$ cat src/rtl/audio_sample_frontend_pkg.sv
// Shared CCHW types for the audio front end: mix mode encoding, read FSM states
// and a clog2 helper that never returns a zero width.
package audio_sample_frontend_pkg;

  typedef enum logic [1:0] {MIX_SUM, MIX_AVG, MIX_SEL, MIX_RSVD} mix_mode_t;

  typedef enum logic {RD_IDLE, RD_READ} rd_state_t;

  localparam int MIN_SEL_W = 1;

  function automatic int clog2_min1(input int n);
    return (n > 1) ? $clog2(n) : MIN_SEL_W;
  endfunction

endpackage

$ cat src/rtl/audio_sample_frontend_level_meter.sv
// Peak-hold level meter with free-running decay counter and sticky clip flag.
// Only instantiated when AFE_METER_EN is defined.
module level_meter #(
  parameter int IN_W        = 24,
  parameter int METER_W     = 10,
  parameter int DECAY_SHIFT = 16
) (
  input  logic                   clk,
  input  logic                   rst,
  input  logic                   i_vld,
  input  logic signed [IN_W-1:0] i_mix,
  input  logic                   i_sat,
  input  logic                   i_clr,
  output logic [METER_W-1:0]     o_level,
  output logic                   o_clip
);

  localparam logic signed [IN_W-1:0] MOST_NEG = {1'b1, {(IN_W-1){1'b0}}};
  localparam logic [IN_W-1:0]        MAG_MAX  = {1'b0, {(IN_W-1){1'b1}}};

  logic [IN_W-1:0]        w_abs;
  logic [METER_W-1:0]     w_mag;
  logic                   w_wrap;
  logic [DECAY_SHIFT-1:0] r_decay;
  logic [METER_W-1:0]     r_level;
  logic                   r_clip;

  // The most negative sample has no positive twin, so it pins to full scale.
  always_comb begin
    w_abs = i_mix[IN_W-1] ? IN_W'(-i_mix) : IN_W'(i_mix);
    if (i_mix == MOST_NEG) w_abs = MAG_MAX;
    w_mag  = METER_W'(w_abs >> (IN_W - 1 - METER_W));
    w_wrap = &r_decay;
  end

  always_ff @(posedge clk) begin
    if (rst) begin
      r_decay <= '0;
      r_level <= '0;
      r_clip  <= 1'b0;
    end else begin
      r_decay <= r_decay + 1'b1;
      if (i_vld && (w_mag > r_level)) r_level <= w_mag;
      else if (w_wrap && (r_level != '0)) r_level <= r_level - 1'b1;
      if (i_vld && i_sat) r_clip <= 1'b1;
      else if (i_clr)     r_clip <= 1'b0;
    end
  end

  assign o_level = r_level;
  assign o_clip  = r_clip;

endmodule

$ cat src/rtl/audio_sample_frontend.sv
// Codec read handshake, channel mix, box-car decimation and NoteFinder start pulse.
// Define AFE_METER_EN to build the level meter and sticky clip flag.
module audio_sample_frontend
  import audio_sample_frontend_pkg::*;
#(
  parameter int IN_W        = 24,
  parameter int N           = 16,
  parameter int CH          = 2,
  parameter int DECIM       = 1,
  parameter int START_DELAY = 4,
  parameter int METER_W     = 10,
  parameter int DECAY_SHIFT = 16
) (
  input  logic                         clk,
  input  logic                         rst,
  input  logic                         sampleReady,
  input  logic [CH-1:0][IN_W-1:0]      inSamples,
  input  logic [1:0]                   mode,
  input  logic [clog2_min1(CH)-1:0]    chSel,
  input  logic                         clipClear,
  output logic                         doingRead,
  output logic signed [N-1:0]          sampleOut,
  output logic                         sampleValid,
  output logic                         startCycle,
  output logic [METER_W-1:0]           level,
  output logic                         clip
);

  localparam int CHB  = $clog2(CH);
  localparam int SW   = IN_W + CHB;
  localparam int SELW = clog2_min1(CH);
  localparam int DB   = $clog2(DECIM);
  localparam int DCW  = clog2_min1(DECIM);
  localparam int AW   = IN_W + DB;
  localparam logic signed [IN_W-1:0] MIX_MAX = {1'b0, {(IN_W-1){1'b1}}};
  localparam logic signed [IN_W-1:0] MIX_MIN = {1'b1, {(IN_W-1){1'b0}}};

  rd_state_t r_state, w_state_nxt;

  logic                   r_vld_p0;
  logic signed [IN_W-1:0] r_smp_p0 [CH];
  mix_mode_t              r_mode_p0;
  logic [SELW-1:0]        r_sel_p0;

  logic signed [SW-1:0]   w_sum;
  logic signed [IN_W-1:0] w_sel;
  logic signed [IN_W-1:0] w_mix;
  logic                   w_sat;

  logic signed [AW-1:0]   r_acc;
  logic signed [AW-1:0]   w_acc_sum;
  logic [DCW-1:0]         r_dcnt;
  logic                   w_last;
  logic                   r_valid;
  logic signed [N-1:0]    r_sample_out;
  logic [START_DELAY-1:0] r_dly;

  always_ff @(posedge clk) begin
    if (rst) r_state <= RD_IDLE;
    else     r_state <= w_state_nxt;
  end

  always_comb begin
    w_state_nxt = RD_IDLE;
    doingRead   = 1'b0;
    case (r_state)
      RD_IDLE: if (sampleReady) w_state_nxt = RD_READ;
      RD_READ: doingRead = 1'b1;
      default: w_state_nxt = RD_IDLE;
    endcase
  end

  // p0: capture samples and mix controls in the READ cycle
  always_ff @(posedge clk) begin
    if (rst) r_vld_p0 <= 1'b0;
    else     r_vld_p0 <= doingRead;
  end

  always_ff @(posedge clk) begin
    if (doingRead) begin
      for (int c = 0; c < CH; c++) r_smp_p0[c] <= inSamples[c];
      r_mode_p0 <= mix_mode_t'(mode);
      r_sel_p0  <= chSel;
    end
  end

  always_comb begin
    w_sum = '0;
    w_sel = '0;
    for (int c = 0; c < CH; c++) begin
      w_sum = w_sum + SW'(r_smp_p0[c]);
      if (CH == 1 || SELW'(c) == r_sel_p0) w_sel = r_smp_p0[c];
    end
    w_sat = 1'b0;
    case (r_mode_p0)
      MIX_AVG: w_mix = w_sum[SW-1 -: IN_W];
      MIX_SEL: w_mix = w_sel;
      default: begin
        w_mix = w_sum[IN_W-1:0];
        if (w_sum > SW'(MIX_MAX)) begin
          w_mix = MIX_MAX;
          w_sat = 1'b1;
        end else if (w_sum < SW'(MIX_MIN)) begin
          w_mix = MIX_MIN;
          w_sat = 1'b1;
        end
      end
    endcase
    w_acc_sum = r_acc + AW'(w_mix);
    w_last    = (r_dcnt == DCW'(DECIM - 1));
  end

  // p1: decimation window; the top N bits of acc>>>DB are acc[AW-1 -: N]
  always_ff @(posedge clk) begin
    if (rst) begin
      r_acc        <= '0;
      r_dcnt       <= '0;
      r_valid      <= 1'b0;
      r_sample_out <= '0;
    end else begin
      r_valid <= 1'b0;
      if (r_vld_p0) begin
        if (w_last) begin
          r_acc        <= '0;
          r_dcnt       <= '0;
          r_valid      <= 1'b1;
          r_sample_out <= w_acc_sum[AW-1 -: N];
        end else begin
          r_acc  <= w_acc_sum;
          r_dcnt <= r_dcnt + 1'b1;
        end
      end
    end
  end

  always_ff @(posedge clk) begin
    if (rst) r_dly <= '0;
    else     r_dly <= (r_dly << 1) | START_DELAY'(r_valid);
  end

  assign sampleOut   = r_sample_out;
  assign sampleValid = r_valid;
  assign startCycle  = r_dly[START_DELAY-1];

`ifdef AFE_METER_EN
  logic                   r_vld_p1;
  logic signed [IN_W-1:0] r_mix_p1;
  logic                   r_sat_p1;

  // p1: registered mix result feeding the meter
  always_ff @(posedge clk) begin
    if (rst) r_vld_p1 <= 1'b0;
    else     r_vld_p1 <= r_vld_p0;
  end

  always_ff @(posedge clk) begin
    r_mix_p1 <= w_mix;
    r_sat_p1 <= w_sat;
  end

  level_meter #(
    .IN_W        (IN_W),
    .METER_W     (METER_W),
    .DECAY_SHIFT (DECAY_SHIFT)
  ) u_meter (
    .clk     (clk),
    .rst     (rst),
    .i_vld   (r_vld_p1),
    .i_mix   (r_mix_p1),
    .i_sat   (r_sat_p1),
    .i_clr   (clipClear),
    .o_level (level),
    .o_clip  (clip)
  );
`else
  logic w_unused_clip_clear;
  assign w_unused_clip_clear = clipClear;
  assign level = '0;
  assign clip  = 1'b0;
`endif

endmodule

$ cat config.mk
export PLATFORM = ihp-sg13g2
export DESIGN_NAME = audio_sample_frontend
export DESIGN_NICKNAME = d
export VERILOG_FILES = /design/src/rtl/audio_sample_frontend_pkg.sv /design/src/rtl/audio_sample_frontend_level_meter.sv /design/src/rtl/audio_sample_frontend.sv
export SDC_FILE = /design/constraint.sdc
export NUM_CORES = 1
export LEC_CHECK = 0
export ABC_AREA = 0
export BUFFER_PORTS_ARGS = -buffer_cell sg13g2_buf_2
export CELL_PAD_IN_SITES_DETAIL_PLACEMENT = 1
export CELL_PAD_IN_SITES_GLOBAL_PLACEMENT = 1
export CORE_MARGIN = 18
export CORE_UTILIZATION = 45
export DETAILED_ROUTE_END_ITERATION = 6
export PLACE_DENSITY_LB_ADDON = 0.3
export SYNTH_ARGS = -nofsm -noshare
export SYNTH_HDL_FRONTEND = slang
export SYNTH_SLANG_ARGS = --single-unit
$ cat constraint.sdc
create_clock -name clk -period 2.2 [get_ports clk]
set_clock_uncertainty 0.05 [all_clocks]
set_input_delay 0.55 -clock clk [delete_from_list [all_inputs] [get_ports clk]]
set_output_delay 0.55 -clock clk [all_outputs]
set_load 0.02 [all_outputs]
==> results of run 1 <==
worst paths after layout:
path                        end  slack (ns)
hold reg to reg        r_dly[1]        0.21
hold / removal         r_dly[1]        0.21
setup reg to reg  sampleOut[11]        0.11
setup / recovery  sampleOut[11]        0.11
per-stage QoR:
stage          cell area (um2)  instances  setup TNS [ns]  total power [W]
2_1_floorplan             9330        640               0          0.00308
3_3_place_gp              9860        709               0          0.00333
3_5_place_dp              9860        709         -0.0261          0.00339
4_1_cts                  10700        733               0          0.00498
5_1_grt                  10800        746          -0.367          0.00529
6_report                 10800        746               0          0.00503
flip-flops by register name, summed over array words and instances, names as in the netlist:
signal	cells
r_dly	4
r_mode_p0	2
r_sel_p0	1
r_smp_p0	48
r_state	1
r_vld_p0	1
sampleOut	16
sampleValid	1
power by group through the flow:
stage	clock, W	combinational [W]	sequential (W)
global placement	0	0.00116	0.00217
floorplan	0	0.000959	0.00212
finish	0.00157	0.00129	0.00217
CTS	0.00160	0.00122	0.00217
detailed placement	0	0.00121	0.00218
global route	0.00166	0.00143	0.00220
metal layers:
metal	GRT usage [%]	share of wire [%]
Metal4	0.103	2.9
Metal5	0	0.081
Metal3	13.7	43
Metal2	23.0	54
kinds of logic after synthesis:
logic type | Yosys count | synth area share [%]
AO/OA/AOI/OAI | 147 | 17.2
XOR/XNOR | 34 | 5.66
buffers and inverters | 78 | 7.30
flip-flops | 74 | 41.6
multiplexers | 51 | 10.6
other | 2 | 0.166
AND/OR/NAND/NOR | 171 | 17.6
worst max-delay path, delay by kind of cell (launching register included):
| family | cells | cell delay, ns |
|---|---|---|
| simple gates | 5 | 0.76 |
| flops | 1 | 0.19 |
| buf+inv | 2 | 0.23 |
| compound gates | 5 | 0.55 |
| xor+xnor | 1 | 0.14 |
cell type report:
| type | count | area, um2 |
|---|---|---|
| fillers | 1300 | 8030 |
| multi-input cells | 403 | 4500 |
| flip-flops and latches | 74 | 3640 |
| repair buffers | 141 | 1200 |
| clock buffers | 17 | 749 |
| tie cells | 85 | 617 |
| inverters | 20 | 111 |
| clock inverters | 6 | 32.7 |
synth_stat cells (14+ instances only):
library cell,instances,area [um2]
nor2_1,40,290
xnor2_1,18,261
a21o_1,15,191
buf_1,42,305
nand2_1,34,247
xor2_1,16,232
inv_1,19,103
a21oi_1,42,381
a221oi_1,14,203
dfrbpq_1,74,3630
mux2_1,51,925
o21ai_1,64,581
nor3_1,18,163
timing repair:
action / CTS / global route
endpoints found under the hold margin: 0 / 0
gates resized for setup: 0 / 26
endpoints found under the setup margin: 4 / 16
setup buffers: 1 / 13
pin swaps: 0 / 28
==> results.yml, run 1 <==
outcome:
  outcome: "complete, but fails checks"
  violations: "fanout limit"
logic_synthesis:
  syn_inst: 557
  ys_ff_latch: 74
  yosys_warnings: 1
  ys_types: 35
  netlist_area_um2: 8720
  seq_area_frac_synth_pct: 41.6
  ys.flop_type: "dfrbpq_1"
  syn-mean-instance-area_um2: 15.7
detailed_routing:
  ant_nets: 0
  metal2_length_mm: 10.6
  first_iter_violations: 262
  routed_wl_mm: 19.7
  drtPass1Iterations: 4
  via_per_inst: 5.90
  wl_per_cell_um: 26.4
  drc: 0
  wl_metal4_um: 573
  num_vias: 4404
  wl_metal3_mm: 8.51
pwr:
  clkPwrFrac_pct: 31.2
  power.density_nw_per_um2: 464
  max-vdd-ir-drop_mv: 6.24
  net-switching-power_w: 0.00133
  power_frac_seq_pct: 43.2
  combPwrFrac_pct: 25.7
  p_leak_nw: 491
  swShare_pct: 26.5
  intPower_w: 0.00370
setup_path:
  required_ns: 2.29
  path_class: "reg2reg"
  cp_slowest_stage_delay_ns: 0.21
  cp-start-kind: "flip-flop"
  critPathArrivalTime_ns: 2.18
  worst_path_max_delay_cell: "and4_1"
  crit_path_start: "r_smp_p0[0][34]"
  rr_worst_depth: 13
  reg2reg_from: "r_smp_p0[0][34]"
  cpMostUsedCell: "nand3_1"
  path_max_fanout: 3
  crit_chain: "xor2_1, and4_1, nand3_1, a221oi_1, buf_2, or4_1, nand3_1, o21ai_1, nand3_1, buf_2, a21oi_2, o21ai_1, a221oi_1"
  cp-end-kind: "flip-flop"
sta:
  rsz0062_at_grt: "yes"
  period_minus_slack_ns: 2.09
  hold_viol: 0
  worst_slack_ns: 0.109
  post-route-period-util_pct: 95.0
  slew_headroom_pct: 87.9
  fanout_violations: 1
  max_freq_mhz: 478
  whs_ns: 0.210
  finalSetupViolCount: 0
  worstMarginPinSlew_ns: 0.303
  slew_viol_final: 0
place:
  place_congestion: 0.493
  post-place-ws_ns: -0.0261
  io_buffers: 72
  dp_hpwl_mm: 15.3
floorplanning:
  core_um2: 18900
  die_w_um: 175
  dieHeight_um: 175
  nWellTaps: 0
  ioPinCount: 85
  std_cell_rows: 36
  start_util_pct: 46.2
  dieArea_um2: 30700
final_layout:
  drive_gt1_share_pct: 16.6
  fin_nets: 797
  n_antenna_cell: 0
  area_growth_syn_to_layout_pct: 24.3
  final_util_pct: 57.4
  final_cell_mix: "82 x buf_2, 74 x tiehi, 65 x dfrbpq_1, 64 x o21ai_1, 57 x buf_1"
  layout_commonest_cell: "buf_2"
clock_tree:
  clk_latency_ns: 0.30
  cts-root-buf: "buf_8"
  clk_path_buf_depth: 2
  cts_made_buffers: 17
  cts_tree: "done"
  clock-sinks: 74
  path_clk_slew_ns: 0.03
  h-tree-depth: 4
  postCtsHoldBufs: 0
run:
  cap_viol_max_count: 0
global_route:
  grt_first_pass_wirelength_mm: 31.1
  grt-ovfl-total: 0
  grtUsageTotal_pct: 8.92
  grt_pass1_vias: 4585
  antenna_found_initial: 0
  grt_max_degree: 17
worst_hold_path:
  min-delay-path-class: "reg2reg"
  hold_start: "r_dly[0]"
  min_delay_path_depth: 1
Note: power is estimated with default switching activity, not from simulation.
==> run 2: changes to the inputs <==
--- a/config.mk
+++ b/config.mk
@@ -10,7 +10,7 @@
 export CELL_PAD_IN_SITES_DETAIL_PLACEMENT = 1
 export CELL_PAD_IN_SITES_GLOBAL_PLACEMENT = 1
 export CORE_MARGIN = 18
-export CORE_UTILIZATION = 45
+export CORE_UTILIZATION = 41
 export DETAILED_ROUTE_END_ITERATION = 6
 export PLACE_DENSITY_LB_ADDON = 0.3
 export SYNTH_ARGS = -nofsm -noshare
==> constraint.sdc (replaced) <==
create_clock -name clk -period 1.75 [get_ports clk]
set_clock_uncertainty 0.05 [all_clocks]
set_input_delay 0.4375 -clock clk [delete_from_list [all_inputs] [get_ports clk]]
set_output_delay 0.4375 -clock clk [all_outputs]
set_load 0.02 [all_outputs]
==> run 2 against run 1 <==
  * The run ends with fanout limit, setup timing unresolved
  * Non-clock buffer count increased by 84
  * Critical path type unchanged
  * Cell count increased by 11%
  * Die area increased by 7.7%
  * Critical endpoint is now sampleOut[13]
  * Final area increased by 6.4%
==> results.yml, run 2 (synthesis gave the netlist of run 1 again) <==
pwr:
  clkPwrFrac_pct: 29.7
  intPower_w: 0.00482
  power.density_nw_per_um2: 575
  swShare_pct: 27.3
  net-switching-power_w: 0.00181
  power_frac_seq_pct: 40.7
  finalPower_w: 0.00663
  combPwrFrac_pct: 29.6
  p_leak_nw: 568
  max-vdd-ir-drop_mv: 10.8
final_layout:
  layout_commonest_cell: "buf_1"
  fin_cells: 830
  n_antenna_cell: 0
  fin_nets: 881
  largest_register_ffs: 48
  area_growth_syn_to_layout_pct: 32.3
  drive_gt1_share_pct: 17.0
  final_util_pct: 55.2
  top_register: "r_smp_p0"
  stdcell_area_um2: 11500
  final_cell_mix: "130 x buf_1, 91 x buf_2, 74 x tiehi, 66 x dfrbpq_1, 64 x o21ai_1"
detailed_routing:
  drtPass1Iterations: 4
  first_iter_violations: 258
  ant_nets: 0
  num_vias: 4648
  wl_per_cell_um: 25.3
  via_per_inst: 5.60
  drc: 0
  routed_wl_mm: 21.0
clock_tree:
  h-tree-depth: 4
  clk_path_buf_depth: 2
  postCtsHoldBufs: 0
  cts-root-buf: "buf_8"
  cts_made_buffers: 17
  path_clk_slew_ns: 0.03
  clock-sinks: 74
  cts_tree: "done"
  clk_latency_ns: 0.30
setup_path:
  rr_worst_depth: 15
  cpMostUsedCell: "buf_1"
  worst_path_max_delay_cell: "dfrbpq_2"
  cp-end-kind: "flip-flop"
  crit_path_start: "r_smp_p0[0][11]"
  path_max_fanout: 3
  reg2reg_slack_ns: -0.44
  timing.rr.end: "sampleOut[13]"
  cp_slowest_stage_delay_ns: 0.19
  cp-endpoint: "sampleOut[13]"
  reg2reg_from: "r_smp_p0[0][11]"
  crit_chain: "xor2_1, buf_1, and4_1, nand3_1, a221oi_1, buf_1, or4_2, nand3_1, buf_2, buf_1, nand2_2, a221oi_1, xnor2_1, or4_1, nand4_1"
  cp-start-kind: "flip-flop"
  critPathArrivalTime_ns: 2.31
  required_ns: 1.88
  path_class: "reg2reg"
floorplanning:
  dieHeight_um: 182
  std_cell_rows: 38
  core_um2: 20900
  die_w_um: 182
  nWellTaps: 0
  ioPinCount: 85
  start_util_pct: 41.8
  dieArea_um2: 33100
global_route:
  grt_first_pass_wirelength_mm: 33.0
  grt-ovfl-total: 0
  grtUsageTotal_pct: 8.71
  antenna_found_initial: 0
  grt_pass1_vias: 4939
  grt_max_degree: 17
sta:
  max_freq_mhz: 457
  post-route-period-util_pct: 125
  period_minus_slack_ns: 2.19
  finalSetupViolCount: 16
  worst_slack_ns: -0.438
  slew_viol_final: 0
  rsz0062_at_grt: "yes"
  hold_viol: 0
  slew_headroom_pct: 87.5
  worstMarginPinSlew_ns: 0.313
  fanout_violations: 1
outcome:
  outcome: "complete, but fails checks"
  violations: "fanout limit, setup timing"
place:
  place_congestion: 0.510
  dp.cells: 777
  io_buffers: 72
  place_area_um2: 10400
  dp_hpwl_mm: 16.4
  post-place-ws_ns: -0.340
worst_hold_path:
  min-delay-path-class: "reg2reg"
run:
  cap_viol_max_count: 0
## run 2: cell types whose count changed in the layout (fill, tap and decap cells not counted), moves of 2 or more
| cell | delta |
|---|---|
| nor3_2 | -3 |
| a21oi_2 | +7 |
| buf_2 | +9 |
| nor3_1 | +3 |
| nand2_1 | -3 |
| nand2_2 | +3 |
| buf_1 | +73 |
| a21oi_1 | -7 |
| buf_8 | +2 |
## run 2: worst min path at each step
stage,start,cells past startpoint,endpoint,slack [ns]
floorplan,r_dly[0],1,r_dly[1],0.20
global placement,r_dly[1],1,r_dly[2],0.20
detailed placement,r_dly[1],1,r_dly[2],0.21
CTS,sampleReady,3,r_state,0.21
global route,sampleReady,3,r_state,0.22
finish,r_dly[0],1,r_dly[1],0.21
## run 2: final cells by class
type                    instances  area, um2
fillers                      1469       9350
flip-flops and latches         74       3640
repair buffers                225       1850
clock inverters                 6       32.7
multi-input cells             403       4520
inverters                      20        122
clock buffers                  17        749
tie cells                      85        617
## run 2: critical path: cells and delay by family, from the launching register on
| kind | cells | cell delay, ns |
|---|---|---|
| AO/OA/AOI/OAI | 2 | 0.27 |
| XOR/XNOR | 2 | 0.30 |
| buffers and inverters | 4 | 0.44 |
| flip-flops | 1 | 0.19 |
| AND/OR/NAND/NOR | 7 | 0.83 |
## run 2: power groups by stage
stage / logic (W) / clock network [W] / registers, W
2_1_floorplan: 0.00125 / 0 / 0.00268
3_3_place_gp: 0.00168 / 0 / 0.00270
3_5_place_dp: 0.00175 / 0 / 0.00272
4_1_cts: 0.00186 / 0.00200 / 0.00270
5_1_grt: 0.00217 / 0.00207 / 0.00273
6_report: 0.00196 / 0.00197 / 0.00270
## run 2: per-stage QoR
stage	hold WS, ns	setup TNS, ns
2_1_floorplan	0.196	-0.0743
3_3_place_gp	0.200	-3.22
3_5_place_dp	0.206	-4.63
4_1_cts	0.213	-3.92
5_1_grt	0.218	-8.20
6_report	0.211	-5.70
## run 2: timing repair
| action | CTS | global route |
|---|---|---|
| pin swaps | 21 | 24 |
| cloned | 0 | 0 |
| gates resized for setup | 15 | 16 |
| setup endpoints to repair | 16 | 16 |
| setup buffers | 27 | 6 |
## run 2: per-layer routing
layer   GRT usage, %  part of all wire [%]  wire length (um)  up-vias
Metal3          13.0                    42              8790      133
Metal5             0                     0                 0        -
Metal4             0                   3.7               783        0
Metal1             -                     -                 -     2462
Metal2          23.1                    54             11500     2053
==> run 3: changes to the inputs <==
--- a/config.mk
+++ b/config.mk
@@ -5,12 +5,13 @@
 export SDC_FILE = /design/constraint.sdc
 export NUM_CORES = 1
 export LEC_CHECK = 0
-export ABC_AREA = 0
+export ABC_AREA = 1
 export BUFFER_PORTS_ARGS = -buffer_cell sg13g2_buf_2
 export CELL_PAD_IN_SITES_DETAIL_PLACEMENT = 1
 export CELL_PAD_IN_SITES_GLOBAL_PLACEMENT = 1
 export CORE_MARGIN = 18
-export CORE_UTILIZATION = 41
+export CORE_UTILIZATION = 40
+export CTS_CLUSTER_DIAMETER = 150
 export DETAILED_ROUTE_END_ITERATION = 6
 export PLACE_DENSITY_LB_ADDON = 0.3
 export SYNTH_ARGS = -nofsm -noshare
==> run 3 against run 2 <==
  * The run still ends with fanout limit, setup timing unresolved
  * Critical path depth increased by 13
  * Worst setup slack improved by 0.20 ns
  * Register-to-register slack improved by 0.20 ns
  * Maximum frequency increased by 10%
  * Area after synthesis decreased by 6.5%
  * Cell count decreased by 4.9%
  * Power decreased by 7.1%
  * Critical endpoint is now sampleOut[3]
  * Largest cell class unchanged
  * Largest power group unchanged
==> results.yml, run 3 <==
detailed_routing:
  wl_metal4_um: 279
  via_per_inst: 4.98
  first_iter_violations: 157
  wl_metal3_mm: 7.45
  num_vias: 3932
  wl_per_cell_um: 21.7
  routed_wl_mm: 17.1
  metal2_length_mm: 9.38
  ant_nets: 0
  drc: 0
  drtPass1Iterations: 4
sta:
  worst_slack_ns: -0.236
  slew_headroom_pct: 89.8
  post-route-period-util_pct: 114
  slew_viol_final: 0
  hold_viol: 0
  fanout_violations: 1
  period_minus_slack_ns: 1.99
  max_freq_mhz: 503
  rsz0062_at_grt: "yes"
  worstMarginPinSlew_ns: 0.256
  finalSetupViolCount: 16
logic_synthesis:
  yosysMostFrequentCell: "nand2_1"
  netlist_area_um2: 8150
  yosys.area.top_type_share_pct: 44.5
  yosys_warnings: 1
  synth_area_leaders: "dfrbpq_1 44%, nand2_1 10%, o21ai_1 7.1%"
  synth_commonest_cells: "115 x nand2_1, 74 x dfrbpq_1, 64 x o21ai_1, 58 x inv_1, 48 x nand2_2"
  syn_inst: 554
  ys.flop_type: "dfrbpq_1"
  syn-mean-instance-area_um2: 14.7
  netlist.top_cell.by_area: "dfrbpq_1"
  ys_ff_latch: 74
  ys_types: 33
  seq_area_frac_synth_pct: 44.5
pwr:
  max-vdd-ir-drop_mv: 24.2
  power_frac_seq_pct: 43.2
  clkPwrFrac_pct: 33.2
  finalPower_w: 0.00616
  net-switching-power_w: 0.00156
  intPower_w: 0.00460
  power.density_nw_per_um2: 582
  combPwrFrac_pct: 23.7
  swShare_pct: 25.3
  p_leak_nw: 561
floorplanning:
  nWellTaps: 0
  std_cell_rows: 37
  ioPinCount: 85
  core_um2: 19900
  die_w_um: 179
  dieArea_um2: 32000
  start_util_pct: 41.0
  dieHeight_um: 179
place:
  dp.cells: 742
  place_congestion: 0.503
  post-place-ws_ns: -0.180
  dp_hpwl_mm: 13.6
  io_buffers: 72
  place_area_um2: 9530
clock_tree:
  clk_path_buf_depth: 2
  cts_made_buffers: 17
  cts_tree: "done"
  postCtsHoldBufs: 0
  path_clk_slew_ns: 0.03
  clock-sinks: 74
  h-tree-depth: 4
  cts-root-buf: "buf_8"
  clk_latency_ns: 0.30
global_route:
  grt_first_pass_wirelength_mm: 27.1
  grt_max_degree: 17
  grt_pass1_vias: 4352
  antenna_found_initial: 0
  grtUsageTotal_pct: 7.47
  grt-ovfl-total: 0
final_layout:
  fin_cells: 789
  final_cell_mix: "107 x nand2_1, 88 x buf_1, 74 x tiehi, 72 x buf_2, 66 x dfrbpq_1"
  top_register: "r_smp_p0"
  area_growth_syn_to_layout_pct: 29.8
  layout_commonest_cell: "nand2_1"
  fin_nets: 831
  drive_gt1_share_pct: 24.5
  n_antenna_cell: 0
  fillCellCount: 1446
  largest_register_ffs: 48
  stdcell_area_um2: 10600
setup_path:
  required_ns: 1.88
  cpMostUsedCell: "nand2_2"
  worst_path_max_delay_cell: "dfrbpq_2"
  cp_slowest_stage_delay_ns: 0.19
  cp-end-kind: "flip-flop"
  cp-start-kind: "flip-flop"
  path_max_fanout: 8
  critPathArrivalTime_ns: 2.12
  path_class: "reg2reg"
worst_hold_path:
  min-delay-path-class: "reg2reg"
outcome:
  outcome: "complete, but fails checks"
  violations: "fanout limit, setup timing"
run:
  cap_viol_max_count: 0
run 3: cell type report:
type | count | area [um2] | area share, %
repair buffers | 156 | 1330 | 12.5
tie cells | 85 | 617 | 5.83
multi-input cells | 382 | 3820 | 36.1
clock buffers | 26 | 815 | 7.70
flip-flops and latches | 74 | 3640 | 34.4
inverters | 60 | 330 | 3.12
clock inverters | 6 | 32.7 | 0.309
run 3: what timing repair did:
action,4_1_cts,5_1_grt
hold endpoints to repair,0,0
setup buffers,11,5
pin swaps,6,6
endpoints found under the setup margin,16,16
gates resized for setup,5,14
run 3: worst max-delay path, delay by kind of cell, from the launching register on:
family	cells	cell delay [ns]
AO/OA/AOI/OAI	1	0.06
flip-flops	1	0.19
AND/OR/NAND/NOR	25	1.39
buffers and inverters	2	0.19
run 3: path summary, 6_finish.rpt:
| check | end | startpoint | cells past startpoint | slack, ns |
|---|---|---|---|---|
| worst max-delay path | sampleOut[3] | r_smp_p0[0][27] | 28 | -0.24 |
| worst min-delay path | r_dly[3] | r_dly[2] | 1 | 0.22 |
| worst max register to register | sampleOut[3] | r_smp_p0[0][27] | 28 | -0.24 |
| worst min register to register | r_dly[3] | r_dly[2] | 1 | 0.22 |
run 3: cells by family (layout without fill, tap and decap cells):
group           after synthesis  count (layout)  synth area share, %
buf+inv                      96             248                 9.23
other cells                   2              85                0.178
mux                          21              21                 4.70
simple gates                234             234                 24.7
compound gates              111             111                 13.9
flops                        74              74                 44.5
xor+xnor                     16              16                 2.85
run 3: power by group through the flow:
| stage | clock network (W) | registers (W) | logic [W] |
|---|---|---|---|
| 3_5_place_dp | 0 | 0.00268 | 0.00135 |
| 5_1_grt | 0.00216 | 0.00268 | 0.00163 |
| 6_report | 0.00204 | 0.00266 | 0.00146 |
| 3_3_place_gp | 0 | 0.00266 | 0.00130 |
| 2_1_floorplan | 0 | 0.00265 | 0.00105 |
| 4_1_cts | 0.00209 | 0.00266 | 0.00140 |
run 3: stage by stage:
step	hold WS, ns	TNS [ns]	utilization (%)
floorplan	0.196	-0.0236	-
global placement	0.206	-1.38	48.0
detailed placement	0.209	-2.51	48.0
CTS	0.219	-2.53	52.8
global route	0.219	-4.84	53.2
finish	0.216	-3.44	53.2
run 3: routing by layer:
metal,part of all wire (%),up-vias,track usage (%)
Metal5,0,-,0
Metal1,-,2196,-
Metal3,44,49,11.8
Metal2,55,1687,18.7
Metal4,1.6,0,0.0709
